### src/rtl/motoro3_commutator_ramp.sv
// Six-step BLDC commutation sequencer with runtime period, linear period ramp,
// direction select, dead-time insertion and brake. State updates on the falling clock edge.
module motoro3_commutator_ramp #(
    parameter int CNT_W  = 25,
    parameter int DEAD_W = 8,
    parameter int RND_W  = 48
) (
    input  logic              clk,
    input  logic              nRst,
    input  logic              m3start,
    input  logic              m3stop,
    input  logic              m3dir,
    input  logic [CNT_W-1:0]  m3period_init,
    input  logic [CNT_W-1:0]  m3period_tgt,
    input  logic [CNT_W-1:0]  m3ramp,
    input  logic [DEAD_W-1:0] m3dead,
    output logic              aE,
    output logic              bE,
    output logic              cE,
    output logic              aH1_L0,
    output logic              bH1_L0,
    output logic              cH1_L0,
    output logic [3:0]        m3step,
    output logic [CNT_W-1:0]  m3cnt,
    output logic              m3cntLast1,
    output logic [CNT_W-1:0]  m3period_cur,
    output logic              m3atSpeed,
    output logic              m3dead_act,
    output logic [RND_W-1:0]  roundCNT
);

    typedef enum logic [1:0] {S_IDLE, S_RUN, S_DEAD, S_BRAKE} state_t;

    state_t            state_q, state_d;
    logic [3:0]        step_q, step_d;
    logic [CNT_W-1:0]  cnt_q, cnt_d;
    logic [CNT_W-1:0]  per_q, per_d;
    logic [RND_W-1:0]  round_q, round_d;
    logic [2:0]        e_q, e_d;
    logic [2:0]        h_q, h_d;
    logic              dead_act_q, dead_act_d;
    logic              start_d_q;

    logic              up;
    logic              last1;
    logic [CNT_W-1:0]  init_c, tgt_c, per_ramp;
    logic [3:0]        step_nxt;
    logic              wrap;
    logic [CNT_W:0]    cur_x, tgt_x, rmp_x, sum_x;

    assign up     = m3start & ~start_d_q;
    assign last1  = (cnt_q <= CNT_W'(1));
    assign init_c = (m3period_init < CNT_W'(2)) ? CNT_W'(2) : m3period_init;
    assign tgt_c  = (m3period_tgt  < CNT_W'(2)) ? CNT_W'(2) : m3period_tgt;

    always_comb begin
        if (m3dir) begin
            step_nxt = (step_q == 4'd1) ? 4'd6 : step_q - 4'd1;
            wrap     = (step_q == 4'd1);
        end else begin
            step_nxt = (step_q == 4'd6) ? 4'd1 : step_q + 4'd1;
            wrap     = (step_q == 4'd6);
        end
    end

    // Ramp in one extra bit so neither direction can wrap past the target.
    always_comb begin
        cur_x = {1'b0, per_q};
        tgt_x = {1'b0, tgt_c};
        rmp_x = {1'b0, m3ramp};
        sum_x = cur_x + rmp_x;
        if (cur_x > tgt_x)
            per_ramp = ((cur_x - tgt_x) <= rmp_x) ? tgt_c : per_q - m3ramp;
        else if (cur_x < tgt_x)
            per_ramp = (sum_x >= tgt_x) ? tgt_c : sum_x[CNT_W-1:0];
        else
            per_ramp = per_q;
    end

    always_ff @(negedge clk or negedge nRst) begin
        if (!nRst) begin
            state_q    <= S_IDLE;
            step_q     <= '0;
            cnt_q      <= '0;
            per_q      <= '0;
            round_q    <= '0;
            e_q        <= '0;
            h_q        <= '0;
            dead_act_q <= 1'b0;
            start_d_q  <= 1'b0;
        end else begin
            state_q    <= state_d;
            step_q     <= step_d;
            cnt_q      <= cnt_d;
            per_q      <= per_d;
            round_q    <= round_d;
            e_q        <= e_d;
            h_q        <= h_d;
            dead_act_q <= dead_act_d;
            start_d_q  <= m3start;
        end
    end

    always_comb begin
        state_d = state_q;
        if (m3stop) begin
            state_d = S_BRAKE;
        end else begin
            case (state_q)
                S_IDLE:  if (up) state_d = S_RUN;
                S_RUN: begin
                    if (!m3start)                          state_d = S_IDLE;
                    else if (last1 && (m3dead != '0))      state_d = S_DEAD;
                end
                S_DEAD: begin
                    if (!m3start)   state_d = S_IDLE;
                    else if (last1) state_d = S_RUN;
                end
                S_BRAKE: state_d = S_IDLE;
                default: state_d = S_IDLE;
            endcase
        end
    end

    always_comb begin
        step_d  = step_q;
        cnt_d   = cnt_q;
        per_d   = per_q;
        round_d = round_q;
        if (m3stop) begin
            step_d = 4'd7;
        end else begin
            case (state_q)
                S_IDLE: begin
                    if (up) begin
                        step_d = m3dir ? 4'd6 : 4'd1;
                        per_d  = init_c;
                        cnt_d  = init_c;
                    end
                end
                S_RUN, S_DEAD: begin
                    if (!m3start) begin
                        step_d  = 4'd0;
                        cnt_d   = '0;
                        round_d = '0;
                    end else if (last1 && (state_q == S_RUN)) begin
                        step_d  = step_nxt;
                        per_d   = per_ramp;
                        round_d = wrap ? round_q + RND_W'(1) : round_q;
                        cnt_d   = (m3dead != '0) ? CNT_W'(m3dead) : per_ramp;
                    end else if (last1) begin
                        cnt_d = per_q;
                    end else begin
                        cnt_d = cnt_q - CNT_W'(1);
                    end
                end
                default: begin
                    step_d = 4'd0;
                    cnt_d  = '0;
                end
            endcase
        end
    end

    // Phase outputs follow the next state and step so they move on the same edge as m3step.
    always_comb begin
        e_d        = 3'b000;
        h_d        = 3'b000;
        dead_act_d = 1'b0;
        case (state_d)
            S_RUN: begin
                case (step_d)
                    4'd1:    begin e_d = 3'b101; h_d = 3'b100; end
                    4'd2:    begin e_d = 3'b011; h_d = 3'b010; end
                    4'd3:    begin e_d = 3'b110; h_d = 3'b010; end
                    4'd4:    begin e_d = 3'b101; h_d = 3'b001; end
                    4'd5:    begin e_d = 3'b011; h_d = 3'b001; end
                    4'd6:    begin e_d = 3'b110; h_d = 3'b100; end
                    default: begin e_d = 3'b000; h_d = 3'b000; end
                endcase
            end
            S_DEAD:  dead_act_d = 1'b1;
            S_BRAKE: e_d = 3'b111;
            default: ;
        endcase
    end

    assign {aE, bE, cE}             = e_q;
    assign {aH1_L0, bH1_L0, cH1_L0} = h_q;
    assign m3step       = step_q;
    assign m3cnt        = cnt_q;
    assign m3period_cur = per_q;
    assign roundCNT     = round_q;
    assign m3dead_act   = dead_act_q;
    assign m3cntLast1   = ((state_q == S_RUN) || (state_q == S_DEAD)) && last1;
    assign m3atSpeed    = (state_q == S_RUN) && (per_q == tgt_c);

endmodule
### config.mk
export PLATFORM = ihp-sg13g2
export DESIGN_NAME = motoro3_commutator_ramp
export DESIGN_NICKNAME = d
export VERILOG_FILES = /design/src/rtl/motoro3_commutator_ramp.sv
export SDC_FILE = /design/constraint.sdc
export NUM_CORES = 1
export LEC_CHECK = 0
export ABC_AREA = 1
export BUFFER_PORTS_ARGS = -buffer_cell sg13g2_buf_4
export CAP_MARGIN = 20
export CORE_ASPECT_RATIO = 1.1
export CORE_UTILIZATION = 60
export CTS_CLUSTER_DIAMETER = 120
export DETAILED_ROUTE_END_ITERATION = 12
export GPL_ROUTABILITY_DRIVEN = 0
export PLACE_DENSITY = 0.82
export SYNTH_ARGS = -nofsm -noshare
export SYNTH_HDL_FRONTEND = slang
export SYNTH_SLANG_ARGS = --single-unit
### constraint.sdc
create_clock -name clk -period 9.8 [get_ports clk]
set_input_delay 1.47 -clock clk [delete_from_list [all_inputs] [get_ports clk]]
set_output_delay 1.47 -clock clk [all_outputs]
set_load 0.1 [all_outputs]
# Yosys cells after proc, flatten, opt, wreduce, memory -nomap -nowiden
# Cells that the tools add are included.
# word_totals
mem_bits_rw	0
register_bits	112
out_inout_bits	111
memories	0
wordCells	104
mem_bits_ro	0
in_bits	88
latchBits	0
# classes
muxes	40
n_mul	0
order_cmp	7
n_shift	0
n_reduce_logical	18
bitwise_logic	3
div_mod_pow	0
addsub	7
n_eq_ne	20
# ops
cell	n
25-bit two-way mux	13
48-bit two-way mux	3
25-bit one-hot mux with 2 select lines	2
25-bit by 2-bit < comparator with 1-bit output (second input constant)	2
48-bit by 1-bit adder with 48-bit output (second input constant)	1
4-bit two-way mux	7
25-bit by 25-bit adder with 26-bit output	1
26-bit by 25-bit greater-or-equal comparator with 1-bit output	1
26-bit by 25-bit <= comparator with 1-bit output	1
25-bit by 25-bit subtractor with 26-bit output	1
25-bit equality test	1
25-bit > comparator	1
25-bit by 1-bit <= comparator with 1-bit output (second input constant)	1
25-bit < comparator	1
25-bit by 1-bit subtractor with 25-bit output (second input constant)	1
25-bit subtractor	1
3-bit one-hot mux with 3 select lines	2
4-bit by 3-bit equality test with 1-bit output (second input constant)	4
2-bit OR reduction	7
2-bit two-way mux	6
2-bit equality test (second input constant)	4
4-bit by 1-bit equality test with 1-bit output (second input constant)	2
4-bit by 2-bit equality test with 1-bit output (second input constant)	2
2-bit one-hot mux with 4 select lines	1
19 further kinds	29

# Depth between registers and ports, before layout
# logic_depth
ltp_word	11
ltp_mapped	45
depth_no_buf	44

==> results.sh <==
export IMPL_nFillCells=2034
export IMPL_synth_comb_area_leader="simple AND/OR/NAND/NOR gates"
export IMPL_critical_path_buf_inv_count=5
export IMPL_nets=2496
export IMPL_start_kind="primary input"
export IMPL_place_detailed_hpwl_um=50000
export IMPL_min_from="roundCNT[47]"
export IMPL_antenna_cells=0
export IMPL_fp_dieH_um=244
export IMPL_total_power_w=0.00289
export IMPL_yosys_warnings=1
export IMPL_multi_input_area_um2=14000
export IMPL_pin_count=199
export IMPL_synth_compound_area_share_pct=13.3
export IMPL_synthFlopType="dfrbpq_1"
export IMPL_nWellTaps=0
export IMPL_worst_ep_required_time_ps=5090
export IMPL_core_um2=38700
export IMPL_top_layer="Metal5"
export IMPL_fin_setup_tns_ps=0
export IMPL_syn2layout_area_growth_pct=12.6
export IMPL_synthCells=2021
export IMPL_die_x_um=225
export IMPL_cpLargestDelayFamily="simple AND/OR/NAND/NOR gates"
export IMPL_ant_nets=0
export IMPL_critPathMaxFanout=8
export IMPL_p_per_area_nw_per_um2=108
export IMPL_viasPerCell=6.11
export IMPL_tritoncts="done"
export IMPL_power_leakage_nw=901
export IMPL_grt_max_degree=17
export IMPL_cts_max_path_buffers=2
export IMPL_drt_metal2_wl_um=29200
export IMPL_grt_pass1_vias=13800
export IMPL_crit_path_max_incr_delay_ps=160
export IMPL_wl_metal3_um=24900
export IMPL_synth_area_mux_share_pct=0
export IMPL_criticalPathCategory="in2reg"
export IMPL_drv_fanout=1
export IMPL_h_tree_depth=4
export IMPL_slew_headroom_pct=84.3
export IMPL_synth_xor_area_share_pct=4.57
export IMPL_skew_ps=17.8
export IMPL_postCtsHoldBufs=0
export IMPL_root_buffer="buf_8"
export IMPL_dp_cells=2264
export IMPL_overflow=0
export IMPL_clk_pin_slew_ps=30
export IMPL_drc_errors=0
export IMPL_tightest_slew_ps=393
export IMPL_clk_latency_ps=320
export IMPL_yosysSeqAreaShare_pct=23.0
export IMPL_slowest_stage="nand3_1"
export IMPL_final_cell_mix="337 x nand2_1, 296 x inv_1, 276 x nor2_1"
export IMPL_yosys_area_top_type="dfrbpq_1"
export IMPL_timing_rr_start="m3cnt[1]"
export IMPL_synthTopCellsByArea="dfrbpq_1 23%, nand2_1 10%, nor2_1 8.5%"
export IMPL_grt_pass1_wl_um=90600
export IMPL_port_buffer_count=198
export IMPL_syn_nets=2109
export IMPL_drive_above_1_share_pct=20.0
export IMPL_maxSlewViolCount=0
export IMPL_maxCapViolCount=0
export IMPL_hold_viol=0
export IMPL_wl_per_cell_um=24.7
export IMPL_synth_area_per_cell_um2=11.8
export IMPL_num_rows=54
export IMPL_grt_usage_pct=14.1
export IMPL_path_common_cell="nand3_1"
export IMPL_dieArea_um2=54900
export IMPL_wl_um=59500
export IMPL_end_kind="flop"
export IMPL_max_vdd_ir_drop_uv=1840
export IMPL_seq_area_um2=5490
export IMPL_dr_first_iter_drc_count=1288
export IMPL_synth_top_area_share_pct=23.0
export IMPL_first_pass_iters=7
export IMPL_violations="max-fanout violations"
export IMPL_dr_wl_metal4_um=5350
export IMPL_vias=14700
export IMPL_setup_viol=0
export IMPL_clock_sinks=112
export IMPL_grt_antenna_before_repair=0
export IMPL_hold_class="reg2reg"
export IMPL_final_cells=2406
export IMPL_cp_startpoint="m3ramp[1]"
export IMPL_outcome="finished, violations left"
export IMPL_initial_core_util_pct=61.6
export IMPL_yosys_area_share_simple_pct=40.8
export IMPL_rrSetupSlack_ps=5870
export IMPL_final_common_cell="nand2_1"
export IMPL_yosys_register_bits=112
export IMPL_numCtsBuffers=17
export IMPL_yosysUniqueCellTypes=40
export IMPL_arrival_ps=4880
export IMPL_syn_area_um2=23800
[synth_stat cells (all sizes together), types with 26 or more instances]
cell type and instances:
inv 225, xnor2 49, xor2 26, nand2 453, nand2b 42, nor3 66
nand4 37, nor2 298, o21ai 118, nand3 181, a22oi 33, buf 151
a21oi 145, dfrbpq 112
[final cells by class]
type	count	share of cell area (%)
multi-input combinational	1531	52.2
sequential	112	20.4
timing repair buffer	410	17.3
inverter	224	5.00
clock buffer	17	2.79
clock inverter	112	2.27
[path summary, 6_finish.rpt]
check | cells past startpoint | endpoint
worst max-delay path | 42 | m3cnt[8]
worst min-delay path | 1 | roundCNT[47]
worst max register to register | 39 | roundCNT[47]
worst min register to register | 1 | roundCNT[47]
max in group asynchronous | 5 | roundCNT[4]
min in group asynchronous | 1 | e_q[2]
[cells by family (layout without fill, tap and decap cells)]
| family | after synthesis | count (layout) |
|---|---|---|
| AND/OR/NAND/NOR | 1139 | 1139 |
| AO/OA/AOI/OAI | 317 | 317 |
| buffers and inverters | 378 | 763 |
| flip-flops | 112 | 112 |
| XOR/XNOR | 75 | 75 |
[where the power goes]
part	internal (W)	switching, W
Combinational	0.000581	0.00104
Sequential	0.000706	0.0000799
Clock	0.000281	0.000202
Total	0.00157	0.00132
[through the flow]
| step | area [µm²] | setup WS (ps) | util, % | hold slack [ps] |
|---|---|---|---|---|
| floorplan | 23800 | 369 | - | 431 |
| global placement | 25400 | -144 | 65.5 | 277 |
| detailed placement | 25400 | -200 | 65.5 | 288 |
| CTS | 26700 | 118 | 69.0 | 296 |
| global route | 26800 | -57.4 | 69.4 | 334 |
| finish | 26800 | 213 | 69.4 | 289 |
[sequential cells by signal (all words and copies together) (netlist names)]
name,flops
e_q,3
h_q,3
m3cnt,25
m3dead_act,1
m3period_cur,25
m3step,4
roundCNT,48
start_d_q,1
state_q,2
[metal layers]
| metal | track usage (%) | vias up |
|---|---|---|
| Metal5 | 0 | - |
| Metal1 | - | 7371 |
| Metal2 | 36.5 | 6574 |
| Metal4 | 1.34 | 12 |
| Metal3 | 20.6 | 738 |
[timing repair]
action,in CTS,in global routing
setup buffers,0,14
endpoints found under the setup margin,0,50
gates resized for setup,0,9
(Power assumes the default switching activity.)
